--- src/rtl/traffic_lamp_monitor.sv ---
`default_nettype none
// ============================================================================
// Module   : traffic_lamp_monitor
// Brief    : Online safety checker for red/yellow/green traffic lamp outputs.
//            Decodes the lamps into phases, measures run lengths, and flags
//            conflicts, illegal sequences, bad durations and overlong darkness.
// Revision : 1.0  initial release
// ============================================================================
module traffic_lamp_monitor #(
    parameter int PERIOD       = 10,
    parameter int BLINK_PERIOD = 5,
    parameter int TOL          = 1,
    parameter int CNT_W        = 8
) (
    input  logic             clk,
    input  logic             reset_n,
    input  logic             day,
    input  logic             red,
    input  logic             yellow,
    input  logic             green,
    input  logic             clr_fault,
    output logic [1:0]       phase,
    output logic             phase_done,
    output logic [CNT_W-1:0] phase_len,
    output logic             seq_err,
    output logic             timing_err,
    output logic             conflict_err,
    output logic             fault
);

    localparam logic [1:0] C_PH_RED  = 2'b00;
    localparam logic [1:0] C_PH_YEL  = 2'b01;
    localparam logic [1:0] C_PH_GRN  = 2'b10;
    localparam logic [1:0] C_PH_DARK = 2'b11;

    localparam logic [CNT_W-1:0] C_DAY_LO   = CNT_W'(PERIOD - TOL);
    localparam logic [CNT_W-1:0] C_DAY_HI   = CNT_W'(PERIOD + TOL);
    localparam logic [CNT_W-1:0] C_NIGHT_LO = CNT_W'(BLINK_PERIOD - TOL);
    localparam logic [CNT_W-1:0] C_NIGHT_HI = CNT_W'(BLINK_PERIOD + TOL);
    localparam logic [CNT_W-1:0] C_CNT_ONE  = CNT_W'(1);

    typedef enum logic [1:0] {
        ST_SYNC      = 2'd0,
        ST_DAY_TRK   = 2'd1,
        ST_NIGHT_TRK = 2'd2
    } state_t;

    // Stage 1: input capture
    logic [2:0] lamps_q;
    logic       day_q;
    logic       day_prev_q;

    always_ff @(posedge clk or negedge reset_n) begin
        if (!reset_n) begin
            lamps_q    <= 3'b000;
            day_q      <= 1'b0;
            day_prev_q <= 1'b0;
        end else begin
            lamps_q    <= {red, yellow, green};
            day_q      <= day;
            day_prev_q <= day_q;
        end
    end

    // Stage 2: decode, run measurement and checking FSM
    state_t           state_q, state_d;
    logic [1:0]       phase_q, phase_d;
    logic [CNT_W-1:0] cnt_q, cnt_d;
    logic [CNT_W-1:0] len_q, len_d;
    logic             done_q, done_d;
    logic             seq_q, seq_d;
    logic             tim_q, tim_d;
    logic             conf_q, conf_d;
    logic             fault_q, fault_d;
    logic             dark_flag_q, dark_flag_d;
    logic             in_conf_q, in_conf_d;

    logic [1:0]       w_code;
    logic             w_conflict;
    logic             w_toggle;
    logic [CNT_W-1:0] w_cnt_inc;
    logic             w_day_legal;
    logic             w_night_legal;

    function automatic logic out_of_window(input logic [CNT_W-1:0] len,
                                           input logic [CNT_W-1:0] lo,
                                           input logic [CNT_W-1:0] hi);
        return (len == {CNT_W{1'b1}}) || (len < lo) || (len > hi);
    endfunction

    always_comb begin
        w_conflict = 1'b0;
        w_code     = C_PH_DARK;
        case (lamps_q)
            3'b100:  w_code = C_PH_RED;
            3'b010:  w_code = C_PH_YEL;
            3'b001:  w_code = C_PH_GRN;
            3'b000:  w_code = C_PH_DARK;
            default: w_conflict = 1'b1;
        endcase
    end

    assign w_toggle  = day_q ^ day_prev_q;
    assign w_cnt_inc = (cnt_q == {CNT_W{1'b1}}) ? cnt_q : cnt_q + C_CNT_ONE;

    assign w_day_legal = ((phase_q == C_PH_DARK) && (w_code == C_PH_RED)) ||
                         ((phase_q == C_PH_RED)  && (w_code == C_PH_GRN)) ||
                         ((phase_q == C_PH_GRN)  && (w_code == C_PH_YEL)) ||
                         ((phase_q == C_PH_YEL)  && (w_code == C_PH_RED));

    assign w_night_legal = ((phase_q == C_PH_YEL) || (phase_q == C_PH_DARK)) &&
                           ((w_code  == C_PH_YEL) || (w_code  == C_PH_DARK));

    always_comb begin
        state_d     = state_q;
        phase_d     = phase_q;
        cnt_d       = cnt_q;
        len_d       = len_q;
        done_d      = 1'b0;
        seq_d       = 1'b0;
        tim_d       = 1'b0;
        conf_d      = 1'b0;
        dark_flag_d = dark_flag_q;
        in_conf_d   = in_conf_q;

        if (w_conflict) begin
            // Phase and counter freeze while the lamps are in conflict.
            conf_d    = 1'b1;
            in_conf_d = 1'b1;
            state_d   = ST_SYNC;
        end else if (in_conf_q) begin
            // Recovery: a fresh run begins, left untimed by staying in SYNC.
            in_conf_d   = 1'b0;
            state_d     = ST_SYNC;
            dark_flag_d = 1'b0;
            cnt_d       = C_CNT_ONE;
            phase_d     = w_code;
            if (w_code != phase_q) begin
                done_d = 1'b1;
                len_d  = cnt_q;
            end
        end else if (w_code != phase_q) begin
            done_d      = 1'b1;
            len_d       = cnt_q;
            phase_d     = w_code;
            cnt_d       = C_CNT_ONE;
            dark_flag_d = 1'b0;
            if (w_toggle) begin
                state_d = ST_SYNC;
            end else begin
                case (state_q)
                    ST_SYNC: begin
                        state_d = day_q ? ST_DAY_TRK : ST_NIGHT_TRK;
                    end
                    ST_DAY_TRK: begin
                        seq_d = ~w_day_legal;
                        if (phase_q != C_PH_DARK) begin
                            tim_d = out_of_window(cnt_q, C_DAY_LO, C_DAY_HI);
                        end
                        if (seq_d || tim_d) begin
                            state_d = ST_SYNC;
                        end
                    end
                    ST_NIGHT_TRK: begin
                        seq_d = ~w_night_legal;
                        tim_d = out_of_window(cnt_q, C_NIGHT_LO, C_NIGHT_HI);
                        if (seq_d || tim_d) begin
                            state_d = ST_SYNC;
                        end
                    end
                    default: begin
                        state_d = ST_SYNC;
                    end
                endcase
            end
        end else begin
            cnt_d = w_cnt_inc;
            if (w_toggle) begin
                state_d = ST_SYNC;
            end else if ((state_q == ST_DAY_TRK) && (phase_q == C_PH_DARK) &&
                         !dark_flag_q && (w_cnt_inc > C_DAY_HI)) begin
                tim_d       = 1'b1;
                dark_flag_d = 1'b1;
            end
        end
    end

    // An error in the same cycle as clr_fault wins, keeping the fault set.
    always_comb begin
        fault_d = clr_fault ? 1'b0 : fault_q;
        if (seq_d || tim_d || conf_d) begin
            fault_d = 1'b1;
        end
    end

    always_ff @(posedge clk or negedge reset_n) begin
        if (!reset_n) begin
            state_q     <= ST_SYNC;
            phase_q     <= C_PH_DARK;
            cnt_q       <= '0;
            len_q       <= '0;
            done_q      <= 1'b0;
            seq_q       <= 1'b0;
            tim_q       <= 1'b0;
            conf_q      <= 1'b0;
            fault_q     <= 1'b0;
            dark_flag_q <= 1'b0;
            in_conf_q   <= 1'b0;
        end else begin
            state_q     <= state_d;
            phase_q     <= phase_d;
            cnt_q       <= cnt_d;
            len_q       <= len_d;
            done_q      <= done_d;
            seq_q       <= seq_d;
            tim_q       <= tim_d;
            conf_q      <= conf_d;
            fault_q     <= fault_d;
            dark_flag_q <= dark_flag_d;
            in_conf_q   <= in_conf_d;
        end
    end

    assign phase        = phase_q;
    assign phase_done   = done_q;
    assign phase_len    = len_q;
    assign seq_err      = seq_q;
    assign timing_err   = tim_q;
    assign conflict_err = conf_q;
    assign fault        = fault_q;

endmodule
`default_nettype wire

--- config.mk ---
export PLATFORM = asap7
export DESIGN_NAME = traffic_lamp_monitor
export DESIGN_NICKNAME = d
export VERILOG_FILES = /design/src/rtl/traffic_lamp_monitor.sv
export SDC_FILE = /design/constraint.sdc
export NUM_CORES = 1
export LEC_CHECK = 0
export ABC_AREA = 1
export BUFFER_PORTS_ARGS = -buffer_cell BUFx4_ASAP7_75t_R
export CORE_UTILIZATION = 26
export CORNER = TC
export CTS_CLUSTER_DIAMETER = 5
export DETAILED_ROUTE_END_ITERATION = 6
export SLEW_MARGIN = 10
export SYNTH_ARGS = -nofsm -noshare
export SYNTH_HDL_FRONTEND = slang
export SYNTH_SLANG_ARGS = --single-unit
--- constraint.sdc ---
# times in ps, capacitances in fF
create_clock -name clk -period 320 [get_ports clk]
set_input_delay 48 -clock clk [delete_from_list [all_inputs] [get_ports clk]]
set_output_delay 48 -clock clk [all_outputs]
set_load 0.5 [all_outputs]
==> results of run 1 <==
## path summary, 6_finish.rpt
kind                                    startpoint                        to  slack [ps]
max in group asynchronous                  reset_n      phase[0]$_DFFE_PN1P_         263
setup / recovery              lamps_q[0]$_DFF_PN0_      cnt_q[0]$_DFFE_PN0P_          19
hold reg to reg            dark_flag_q$_DFFE_PN0P_   dark_flag_q$_DFFE_PN0P_          57
hold / removal                             reset_n  phase_len[1]$_DFFE_PN0P_           5
setup reg to reg              lamps_q[0]$_DFF_PN0_      cnt_q[0]$_DFFE_PN0P_          19
min in group clk                               day           day_q$_DFF_PN0_          18
## cells in the mapped netlist (2+ instances only)
cell and instances:
INVx1_ASAP7_75t_R 40, NAND2x1_ASAP7_75t_R 36, DFFASRHQNx1_ASAP7_75t_R 31, NOR2x1_ASAP7_75t_R 20, OAI21x1_ASAP7_75t_R 17, AOI21x1_ASAP7_75t_R 16, AND2x2_ASAP7_75t_R 8, OA21x2_ASAP7_75t_R 8
AO21x1_ASAP7_75t_R 5, INVx3_ASAP7_75t_R 3, NAND2x2_ASAP7_75t_R 3, XOR2x2_ASAP7_75t_R 3, AND4x1_ASAP7_75t_R 2, BUFx2_ASAP7_75t_R 2, BUFx6f_ASAP7_75t_R 2, NAND3x1_ASAP7_75t_R 2
NOR2x2_ASAP7_75t_R 2, OR3x1_ASAP7_75t_R 2
## area by class of cell
class | instances | area [um2]
Clock buffer | 8 | 0.714
Fill cell | 522 | 68.0
Inverter | 44 | 2.03
Multi-Input combinational cell | 131 | 13.5
Sequential cell | 31 | 11.8
Tap cell | 74 | 2.16
Tie cell | 31 | 1.36
Timing Repair Buffer | 31 | 2.96
## repair_timing
item,in CTS,in global routing
endpoints found under the setup margin,0,2
setup buffers,0,1
hold endpoints to repair,0,4
resized for setup,0,1
hold buffers,0,4
## where the power goes
group          switching [uW]  internal, uW
Combinational            52.6          47.9
Sequential               11.1           100
Clock                    37.1          35.0
Total                     101           183
## stage by stage
| stage | utilization | instances |
|---|---|---|
| global route | 0.336 | 350 |
| detailed placement | 0.324 | 336 |
| floorplan | - | 240 |
| CTS | 0.331 | 344 |
| global placement | 0.324 | 336 |
| finish | 0.336 | 350 |
## logic make-up (layout without fill, tap and decap cells)
family / after synthesis / in the layout
flip-flops: 31 / 31
other: 1 / 31
XOR/XNOR: 4 / 4
buffers and inverters: 48 / 83
AO/OA/AOI/OAI: 47 / 47
AND/OR/NAND/NOR: 79 / 80
## registers in the layout (all words and copies together) (netlist names)
signal and flops:
cnt_q 8, dark_flag_q 1, fault 1, state_q 2, phase_len 8, seq_err 1, phase_done 1, day_prev_q 1
timing_err 1, day_q 1, in_conf_q 1, lamps_q 3, phase 2
## layer usage
metal,vias to the layer above,track usage
M3,59,0.0791
M2,993,0.0905
M5,0,0.0113
M6,0,0
M1,741,-
M4,17,0.0152
M7,-,0
==> summary.md, run 1 <==
| Metric | Value |
|---|---|
| Total Die Area | 151 um2 |
| Share of flip-flops with an asynchronous set or reset after synthesis | 1.00 |
| Number of rows in the core area | 37 |
| Max-capacitance violation count | 0 |
| Leak Pwr | 0.0237 uW |
| Share of layout cells above drive strength 1 | 0.257 |
| Global-route wire length before repair | 790 um |
| Fmax | 3320 MHz |
| Placed Instance Area | 33.2 um2 |
| WL M2 | 194 um |
| Unrepaired setup endpoints after global routing | false |
| Post-synth top area share | 0.425 |
| Residual DRC count | 0 |
| Number of distinct standard cells referenced by the synthesized netlist | 26 |
| Final critical-path required period | 301 ps |
| Clock Sinks | 31 |
| Worst Max-Slew Pin Slew | 77.8 ps |
| Largest family of logic cells by synthesized area | simple AND/OR/NAND/NOR gates |
| Sequence of cells on the critical path | INVx1 -> AOI21x1 -> XOR2x2 -> NAND2x2 -> NOR2x2 -> NAND2x2 -> INVx1 -> AOI21x1 |
| Post-route cell area | 34.5 um2 |
| Synth area leaders | DFFASRHQNx1_ASAP7_75t_R 43%, NAND2x1_ASAP7_75t_R 11%, OAI21x1_ASAP7_75t_R 7.2%, AOI21x1_ASAP7_75t_R 6.8%, INVx1_ASAP7_75t_R 6.3% |
| Number of buffers and inverters on the critical path | 2 |
| Final weighted congestion of routability-driven global placement | 0.542 |
| Area of the mapped netlist | 27.6 um2 |
| Critical path data required time | 354 ps |
| Fraction of the yosys area taken by sequential cells | 0.425 |
| H-tree levels | 2 |
| Crit path depth | 8 |
| Count of boundary I/O pins | 22 |
| Most used DFF post-synth | DFFASRHQNx1_ASAP7_75t_R |
| Clock-pin slew on the worst setup and hold paths | 30 ps |
| Total Wirelength | 466 um |
| Number of buffers added by the clock tree synthesis step | 5 |
| Hold slack final | 4.69 ps |
| Final HPWL from detailed placement | 362 um |
| Number of antenna repair diodes | 0 |
| Kind of cell adding the most delay to the critical path | flip-flops |
| Number of routed nets with antenna violations | 0 |
| Type of origin of the critical path | flip-flop |
| Starting density of the core | 0.270 |
| Clock buffer depth | 2 |
| Highest layer used for signal routing | M5 |
| Largest area contributor in the netlist | DFFASRHQNx1_ASAP7_75t_R |
| First-pass detailed-route iteration total | 3 |
| Most frequent standard cell in the layout excluding fill and tap cells | INVx1_ASAP7_75t_R |
| Max-Slew Margin vs Limit | 0.757 |
| Number of global-route vias before repair | 1,791 |
| Worst voltage drop across the vdd grid | 1820 uV |
| Number of register bits inferred by synthesis | 31 |
| Hold Fails Final Rpt | 0 |
| Vias | 1,810 |
| Maximum clock skew at final layout | 5.52 ps |
| Area inside the core boundary | 102 um2 |
| Hold Crit Class | input port to asynchronous set/reset pin |
| Global Route Usage Sum | 0.0401 |
| Clock latency on the worst-skew pair | 51 ps |
| Depth of the worst register-to-register path | 8 |
| Layout net count | 282 |
| Final total negative setup slack | 0 ps |
| Top library cells by usage in the layout, fill and taps aside | 40 x INVx1_ASAP7_75t_R, 36 x NAND2x1_ASAP7_75t_R, 31 x DFFASRHQNx1_ASAP7_75t_R, 31 x TIEHIx1_ASAP7_75t_R, 21 x BUFx4_ASAP7_75t_R |
| CP max stage cell | DFFASRHQNx1_ASAP7_75t_R |
| Post-synthesis share of cell area spent on full adders, half adders and majority gates | 0 |
| GRT Residual Overflow | 0 |
| Mean instance size in the synthesized netlist | 0.132 um2 |
| Count of input and output buffers | 21 |
| Area share of xor/xnor cells in the synthesized design | 0.0232 |
| Initial drt markers | 31 |
| Run status | finished, final reports clean |
| WL/cell | 1.33 um |
| Kind of end point of the critical path | flip-flop |
| Routed M4 length | 31 um |
| Fin crit share | 0.940 |
| Root buf cell | BUFx2_ASAP7_75t_R |
| Die height | 12.3 um |
| Length of routed M3 wiring | 228 um |
| Finish-stage setup viols | 0 |
| Vias/cell | 5.17 |
| Complex-gate fraction of the synthesized area | 0.190 |
| Final setup slack of the worst path | 19.1 ps |
| CP max stage delay | 80 ps |
| TritonCTS clock tree | done |
| Areal power density over the cells | 8240 nW/um2 |
| Crit-path max FO | 5 |
| Worst setup timing slack at the placement stage | 17.5 ps |
| Max-slew violation count | 0 |
| Synth warnings | 1 |
| Simple-gate portion of the synthesized area | 0.271 |
| Post-layout total power | 284 uW |
| Mapped Cells | 210 |
| Class of the most critical setup path | flip-flop to flip-flop |
| Die boundary width | 12.3 um |
| Post-synthesis to final-layout area growth | 24.8% |
| Worst Path Arrival | 335 ps |
| Pin count of the biggest net entering global routing | 32 |
Note: power is estimated with default switching activity, not from simulation.
==> run 2: changes to the inputs <==
Settings changed: SETUP_SLACK_MARGIN set to 50.0.
==> run 2 against run 1 <==
Against the previous run:
- register-to-register slack better by 24 ps
- non-clock buffer count up 23
- fmax rose by 8.7%
- sequential share of layout area down 2.6 points
- worst hold slack worse by 0.32 ps
- critical path type unchanged
==> summary.md, run 2 (synthesis gave the netlist of run 1 again) <==
| Metric | Value |
|---|---|
| WL/cell | 1.33 um (about the same) |
| Length of routed M3 wiring | 249 um (was 228 um) |
| Worst Path Arrival | 309 ps (was 335 ps) |
| Worst reg2reg setup slack | 43 ps (was 19 ps) |
| Kind of end point of the critical path | flip-flop (unchanged) |
| Fmax | 3610 MHz (was 3320 MHz) |
| Routed M4 length | 32 um (was 31 um) |
| Final weighted congestion of routability-driven global placement | 0.513 (was 0.542) |
| Number of global-route vias before repair | 1,864 (was 1,791) |
| Final critical-path required period | 277 ps (was 301 ps) |
| Most frequent standard cell in the layout excluding fill and tap cells | INVx1_ASAP7_75t_R (unchanged) |
| Initial drt markers | 42 (was 31) |
| First-pass detailed-route iteration total | 3 (unchanged) |
| Launching point of the worst reg2reg path | lamps_q[1]$_DFF_PN0_ (was lamps_q[0]$_DFF_PN0_) |
| Kind of cell adding the most delay to the critical path | flip-flops (unchanged) |
| Hold Crit Class | input port to asynchronous set/reset pin (unchanged) |
| Max-Slew Margin vs Limit | 0.760 (was 0.757) |
| Global-route wire length before repair | 835 um (was 790 um) |
| Type of origin of the critical path | flip-flop (unchanged) |
| Max-capacitance violation count | 0 (unchanged) |
| Global Route Usage Sum | 0.0425 (was 0.0401) |
| Final total negative setup slack | 0 ps (unchanged) |
| CP max stage delay | 84 ps (was 80 ps) |
| Worst Max-Slew Pin Slew | 76.6 ps (was 77.8 ps) |
| Die height | 12.3 um (unchanged) |
| Layout net count | 304 (was 282) |
| WL M2 | 203 um (was 194 um) |
| Total Wirelength | 495 um (was 466 um) |
| Clock Sinks | 31 (unchanged) |
| Sequence of cells on the critical path | AOI21x1 -> BUFx3 -> OAI21x1 -> NAND2x1 -> NAND2x2 -> NOR2x2 -> NAND2x2 -> BUFx6f -> OAI21x1 (was INVx1 -> AOI21x1 -> XOR2x2 -> NAND2x2 -> NOR2x2 -> NAND2x2 -> INVx1 -> AOI21x1) |
| H-tree levels | 2 (unchanged) |
| Number of rows in the core area | 37 (unchanged) |
| Depth of the worst register-to-register path | 9 (was 8) |
| Number of antenna repair diodes | 0 (unchanged) |
| Areal power density over the cells | 8290 nW/um2 (was 8240 nW/um2) |
| TritonCTS clock tree | done (unchanged) |
| Number of buffers added by the clock tree synthesis step | 5 (unchanged) |
| Number of routed nets with antenna violations | 0 (unchanged) |
| Unrepaired setup endpoints after global routing | true (was false) |
| Vias | 1,908 (was 1,810) |
| Max-slew violation count | 0 (unchanged) |
| Count of boundary I/O pins | 22 (unchanged) |
| Crit-path max FO | 4 (was 5) |
| Starting density of the core | 0.270 (unchanged) |
| Critical path data required time | 352 ps (was 354 ps) |
| Worst voltage drop across the vdd grid | 2070 uV (was 1820 uV) |
| Clock buffer depth | 2 (unchanged) |
| Post-synthesis to final-layout area growth | 35.2% (was 24.8%) |
| Post-route cell area | 37.4 um2 (was 34.5 um2) |
| Maximum clock skew at final layout | 5.06 ps (was 5.52 ps) |
| Class of the most critical setup path | flip-flop to flip-flop (unchanged) |
| Clock-pin slew on the worst setup and hold paths | 31 ps (was 30 ps) |
| Leak Pwr | 0.0283 uW (was 0.0237 uW) |
| Root buf cell | BUFx2_ASAP7_75t_R (unchanged) |
| Total Die Area | 151 um2 (unchanged) |
| GRT Residual Overflow | 0 (unchanged) |
| Clock latency on the worst-skew pair | 51 ps (about the same) |
| Pin count of the biggest net entering global routing | 32 (unchanged) |
| Run status | finished, final reports clean (unchanged) |
| Die boundary width | 12.3 um (unchanged) |
| Vias/cell | 5.13 (was 5.17) |
| Area inside the core boundary | 102 um2 (unchanged) |
| Placed Instance Area | 33.3 um2 (was 33.2 um2) |
| Final HPWL from detailed placement | 357 um (was 362 um) |
| Hold Fails Final Rpt | 0 (unchanged) |
| Residual DRC count | 0 (unchanged) |
| Finish-stage setup viols | 0 (unchanged) |
| Number of buffers and inverters on the critical path | 2 (unchanged) |
| Crit. Startpoint | lamps_q[1]$_DFF_PN0_ (was lamps_q[0]$_DFF_PN0_) |
| Share of layout cells above drive strength 1 | 0.342 (was 0.257) |
| Fin crit share | 0.865 (was 0.940) |
| Terminus of the critical flop-to-flop path | cnt_q[5]$_DFFE_PN0P_ (was cnt_q[0]$_DFFE_PN0P_) |
| Count of input and output buffers | 21 (unchanged) |
| CP max stage cell | DFFASRHQNx1_ASAP7_75t_R (unchanged) |
| Top library cells by usage in the layout, fill and taps aside | 35 x INVx1_ASAP7_75t_R, 33 x NAND2x1_ASAP7_75t_R, 31 x DFFASRHQNx1_ASAP7_75t_R, 31 x TIEHIx1_ASAP7_75t_R, 21 x BUFx4_ASAP7_75t_R (was 40 x INVx1_ASAP7_75t_R, 36 x NAND2x1_ASAP7_75t_R, 31 x DFFASRHQNx1_ASAP7_75t_R, 31 x TIEHIx1_ASAP7_75t_R, 21 x BUFx4_ASAP7_75t_R) |
| Filler instances | 519 (was 522) |
run 2: routing by layer:
layer | global-route usage | share of wire
M2 | 0.0936 | 0.41
M3 | 0.0878 | 0.50
M4 | 0.0157 | 0.065
M5 | 0.00935 | 0.020
M6 | 0 | 0
M7 | 0 | 0
run 2: worst max path at each step:
stage | end | depth (start not counted)
final | cnt_q[5]$_DFFE_PN0P_ | 9
after global routing | phase_len[2]$_DFFE_PN0P_ | 10
after CTS | cnt_q[2]$_DFFE_PN0P_ | 9
after floorplan | phase_len[0]$_DFFE_PN0P_ | 9
after detailed placement | phase_len[0]$_DFFE_PN0P_ | 8
after global placement | state_q[0]$_DFFE_PN0P_ | 9
run 2: report_power, final:
group | internal, uW | switching (uW)
Sequential | 100 | 11.4
Combinational | 62.0 | 56.4
Clock | 39.7 | 39.7
Total | 202 | 108
run 2: worst reg2reg max path, stage delays in order (launching register included):
cell and delay [ps]:
DFFASRHQNx1_ASAP7_75t_R 84, AOI21x1_ASAP7_75t_R 27, BUFx3_ASAP7_75t_R 23, OAI21x1_ASAP7_75t_R 9, NAND2x1_ASAP7_75t_R 22, NAND2x2_ASAP7_75t_R 18, NOR2x2_ASAP7_75t_R 23, NAND2x2_ASAP7_75t_R 18
BUFx6f_ASAP7_75t_R 21, OAI21x1_ASAP7_75t_R 11
run 2: final cells by class:
type / count / area [um2] / share of cell area
inverters: 44 / 2.17 / 0.0582
repair buffers: 54 / 5.53 / 0.148
well taps: 74 / 2.16 / 0.0578
tie cells: 31 / 1.36 / 0.0363
flip-flops and latches: 31 / 11.8 / 0.315
clock buffers: 8 / 0.787 / 0.0211
multi-input cells: 130 / 13.6 / 0.364
run 2: timing repair:
| action | 4_1_cts | 5_1_grt |
|---|---|---|
| hold buffers | 3 | 1 |
| endpoints found under the hold margin | 3 | 1 |
| gates resized for setup | 12 | 3 |
| pin swaps | 8 | 12 |
| setup endpoints to repair | 25 | 24 |
| setup buffers | 17 | 8 |
run 2: stage by stage:
step	total power (uW)	instances	hold WS, ps	setup WS (ps)	utilization
floorplan	184	240	21.3	23.0	-
detailed placement	213	335	58.4	17.5	0.325
global route	323	372	2.62	31.7	0.364
finish	310	372	4.37	43.3	0.364
global placement	213	335	58.0	22.6	0.325
CTS	309	363	0.0457	42.4	0.356
==> run 3: changes to the inputs <==
Clock period 320 ps to 355 ps, I/O delays scaled along.
==> run 3 against run 2 <==
Against the previous run:
- clock power fell by 16%
- sequential power decreased by 9.8%
- combinational power fell by 24%
- wire length shrank 5.7%
- count of clock-buffer cells in the layout unchanged
- non-clock buffer count shrank 23
- power is 17% lower
- sequential share of layout area up 2.6 points
- register-to-register slack improved by 17 ps
- fmax fell by 6.0%
- critical endpoint is now phase_len[5]$_DFFE_PN0P_
==> summary.md, run 3 (synthesis gave the netlist of run 1 again) <==
| Metric | Value |
|---|---|
| Hold Path Sink | day_q$_DFF_PN0_ |
| Share of layout cells above drive strength 1 | 0.261 (was 0.342) |
| Terminus of the critical flop-to-flop path | phase_len[5]$_DFFE_PN0P_ (was cnt_q[5]$_DFFE_PN0P_) |
| Top library cells by usage in the layout, fill and taps aside | 38 x INVx1_ASAP7_75t_R, 37 x NAND2x1_ASAP7_75t_R, 31 x DFFASRHQNx1_ASAP7_75t_R, 31 x TIEHIx1_ASAP7_75t_R, 21 x BUFx4_ASAP7_75t_R (was 35 x INVx1_ASAP7_75t_R, 33 x NAND2x1_ASAP7_75t_R, 31 x DFFASRHQNx1_ASAP7_75t_R, 31 x TIEHIx1_ASAP7_75t_R, 21 x BUFx4_ASAP7_75t_R) |
| Type of origin of the critical path | flip-flop (unchanged) |
| Crit-path max FO | 8 (was 4) |
| Layout net count | 282 (was 304) |
| Fin crit share | 0.829 (was 0.865) |
| Count of boundary I/O pins | 22 (unchanged) |
| Most frequent standard cell in the layout excluding fill and tap cells | INVx1_ASAP7_75t_R (unchanged) |
| Hold Crit Class | input port to flip-flop (was input port to asynchronous set/reset pin) |
| Count of input and output buffers | 21 (unchanged) |
| Highest layer used for signal routing | M5 (unchanged) |
| Cell-internal power | 165 uW (was 202 uW) |
| WL/cell | 1.33 um (about the same) |
| Share of the core filled with cells | 0.337 (was 0.364) |
| Area inside the core boundary | 102 um2 (unchanged) |
| Number of routed nets with antenna violations | 0 (unchanged) |
| Number of global-route vias before repair | 1,754 (was 1,864) |
| Number of antenna repair diodes | 0 (unchanged) |
| Clk network pwr share | 0.258 (was 0.256) |
| GRT Residual Overflow | 0 (unchanged) |
| Vias | 1,781 (was 1,908) |
| Fmax | 3400 MHz (was 3610 MHz) |
| Final total negative setup slack | 0 ps (unchanged) |
| Total Wirelength | 467 um (was 495 um) |
| Length of routed M3 wiring | 233 um (was 249 um) |
| Global-route wire length before repair | 792 um (was 835 um) |
| Final critical-path required period | 294 ps (was 277 ps) |
| Pin count of the biggest net entering global routing | 32 (unchanged) |
| Sequence of cells on the critical path | INVx1 -> AOI21x1 -> XOR2x2 -> NAND2x2 -> NAND2x1 -> OA21x2 (was AOI21x1 -> BUFx3 -> OAI21x1 -> NAND2x1 -> NAND2x2 -> NOR2x2 -> NAND2x2 -> BUFx6f -> OAI21x1) |
| Sequential group share of total power | 0.394 (was 0.361) |
| Final HPWL from detailed placement | 354 um (was 357 um) |
| Global Route Usage Sum | 0.0408 (was 0.0425) |
| Depth of the worst register-to-register path | 6 (was 9) |
| Vias/cell | 5.09 (was 5.13) |
| Kind of end point of the critical path | flip-flop (unchanged) |
| Number of instances on the worst hold path | 1 |
| TritonCTS clock tree | done (unchanged) |
| Sw Share | 0.358 (was 0.347) |
| WL M2 | 192 um (was 203 um) |
| CP max stage cell | DFFASRHQNx1_ASAP7_75t_R (unchanged) |
| Post-synthesis to final-layout area growth | 24.9% (was 35.2%) |
| Run status | finished, final reports clean (unchanged) |
| Final weighted congestion of routability-driven global placement | 0.542 (was 0.513) |
| CTS Hold Buffers Added | 0 (was 3) |
| Clock Sinks | 31 (unchanged) |
| Logic gate share of total power | 0.348 (was 0.383) |
| Total Die Area | 151 um2 (unchanged) |
| Max-capacitance violation count | 0 (unchanged) |
| Class of the most critical setup path | flip-flop to flip-flop (unchanged) |
| Hold slack final | 5.88 ps (was 4.37 ps) |
| Worst voltage drop across the vdd grid | 1750 uV (was 2070 uV) |
| Die boundary width | 12.3 um (unchanged) |
| Die height | 12.3 um (unchanged) |
| Clock latency on the worst-skew pair | 51 ps (about the same) |
| Number of buffers and inverters on the critical path | 1 (was 2) |
| Launching point of the worst reg2reg path | lamps_q[0]$_DFF_PN0_ (was lamps_q[1]$_DFF_PN0_) |
| CP max stage delay | 82 ps (was 84 ps) |
| Maximum clock skew at final layout | 4.44 ps (was 5.06 ps) |
| Hold Crit Start | day |
| Clock buffer depth | 2 (unchanged) |
| Worst Path Arrival | 329 ps (was 309 ps) |
| Max-Slew Margin vs Limit | 0.757 (was 0.760) |
| Leak Pwr | 0.0241 uW (was 0.0283 uW) |
| H-tree levels | 2 (unchanged) |
| Worst reg2reg setup slack | 61 ps (was 43 ps) |
| Hold Fails Final Rpt | 0 (unchanged) |
| Initial drt markers | 52 (was 42) |
| Critical path data required time | 390 ps (was 352 ps) |
| Number of rows in the core area | 37 (unchanged) |
| Clock-pin slew on the worst setup and hold paths | 30 ps (was 31 ps) |
| Starting density of the core | 0.270 (unchanged) |
| First-pass detailed-route iteration total | 3 (unchanged) |
| Areal power density over the cells | 7460 nW/um2 (was 8290 nW/um2) |
| Number of buffers added by the clock tree synthesis step | 5 (unchanged) |
| Root buf cell | BUFx2_ASAP7_75t_R (unchanged) |
| Worst Max-Slew Pin Slew | 77.7 ps (was 76.6 ps) |
| Residual DRC count | 0 (unchanged) |
| Unrepaired setup endpoints after global routing | true (unchanged) |
| Max-slew violation count | 0 (unchanged) |
| Switching power of the nets | 92.1 uW (was 108 uW) |
| Kind of cell adding the most delay to the critical path | flip-flops (unchanged) |
| Finish-stage setup viols | 0 (unchanged) |
| Routed M4 length | 29 um (was 32 um) |
[run 3: changes by cell type in the layout (fill, tap and decap cells not counted), moves of 2 or more]
cell and delta:
BUFx2_ASAP7_75t_R -3, BUFx3_ASAP7_75t_R -9, BUFx6f_ASAP7_75t_R -9, BUFx8_ASAP7_75t_R -2, INVx1_ASAP7_75t_R +3, NAND2x1_ASAP7_75t_R +4
NAND2x2_ASAP7_75t_R -3
[run 3: power groups by stage]
| stage | registers, uW | logic [uW] | clock network, uW |
|---|---|---|---|
| 2_1_floorplan | 101 | 63.5 | 0 |
| 4_1_cts | 102 | 88.4 | 67.5 |
| 6_report | 101 | 89.6 | 66.6 |
| 5_1_grt | 102 | 94.8 | 70.4 |
| 3_3_place_gp | 104 | 85.0 | 0 |
| 3_5_place_dp | 104 | 85.3 | 0 |
[run 3: per-layer routing]
metal  vias up  GRT usage
M1         741          -
M2         974     0.0895
M3          49     0.0805
M4          17     0.0178
M5           0     0.0115
M6           0          0
M7           -          0
[run 3: how the worst max path moves through the flow]
stage | startpoint | end | slack, ps | cells past startpoint
floorplan | lamps_q[2]$_DFF_PN0_ | phase_len[0]$_DFFE_PN0P_ | 56 | 9
global placement | lamps_q[2]$_DFF_PN0_ | state_q[1]$_DFFE_PN0P_ | 43 | 9
detailed placement | lamps_q[2]$_DFF_PN0_ | state_q[1]$_DFFE_PN0P_ | 40 | 9
CTS | lamps_q[1]$_DFF_PN0_ | cnt_q[0]$_DFFE_PN0P_ | 56 | 9
global route | lamps_q[0]$_DFF_PN0_ | phase_len[6]$_DFFE_PN0P_ | 49 | 6
finish | lamps_q[0]$_DFF_PN0_ | phase_len[5]$_DFFE_PN0P_ | 61 | 6
[run 3: repair_timing]
action,in CTS,in global routing
endpoints found under the setup margin,12,9
pin swaps,1,4
gates resized for setup,1,1
gates cloned,1,0
setup buffers,4,5
[run 3: layout make-up]
type	count	area, um2
tie cells	31	1.36
clock buffers	8	0.714
well taps	74	2.16
fillers	526	68.0
repair buffers	31	3.02
flip-flops and latches	31	11.8
multi-input cells	131	13.5
inverters	44	2.06
[run 3: stage by stage]
step / power, uW / std cells / setup slack [ps] / instance area [um2]
floorplan: 165 / 240 / 56.4 / 28.9
global placement: 189 / 332 / 43.4 / 32.9
detailed placement: 190 / 332 / 40.1 / 32.9
CTS: 257 / 345 / 56.1 / 34.1
global route: 268 / 350 / 48.8 / 34.5
finish: 258 / 350 / 60.7 / 34.5
[run 3: worst reg2reg max path, stage delays in order, from the launching register on]
cell	delay, ps
DFFASRHQNx1_ASAP7_75t_R	82
INVx1_ASAP7_75t_R	32
AOI21x1_ASAP7_75t_R	25
XOR2x2_ASAP7_75t_R	43
NAND2x2_ASAP7_75t_R	18
NAND2x1_ASAP7_75t_R	45
OA21x2_ASAP7_75t_R	35
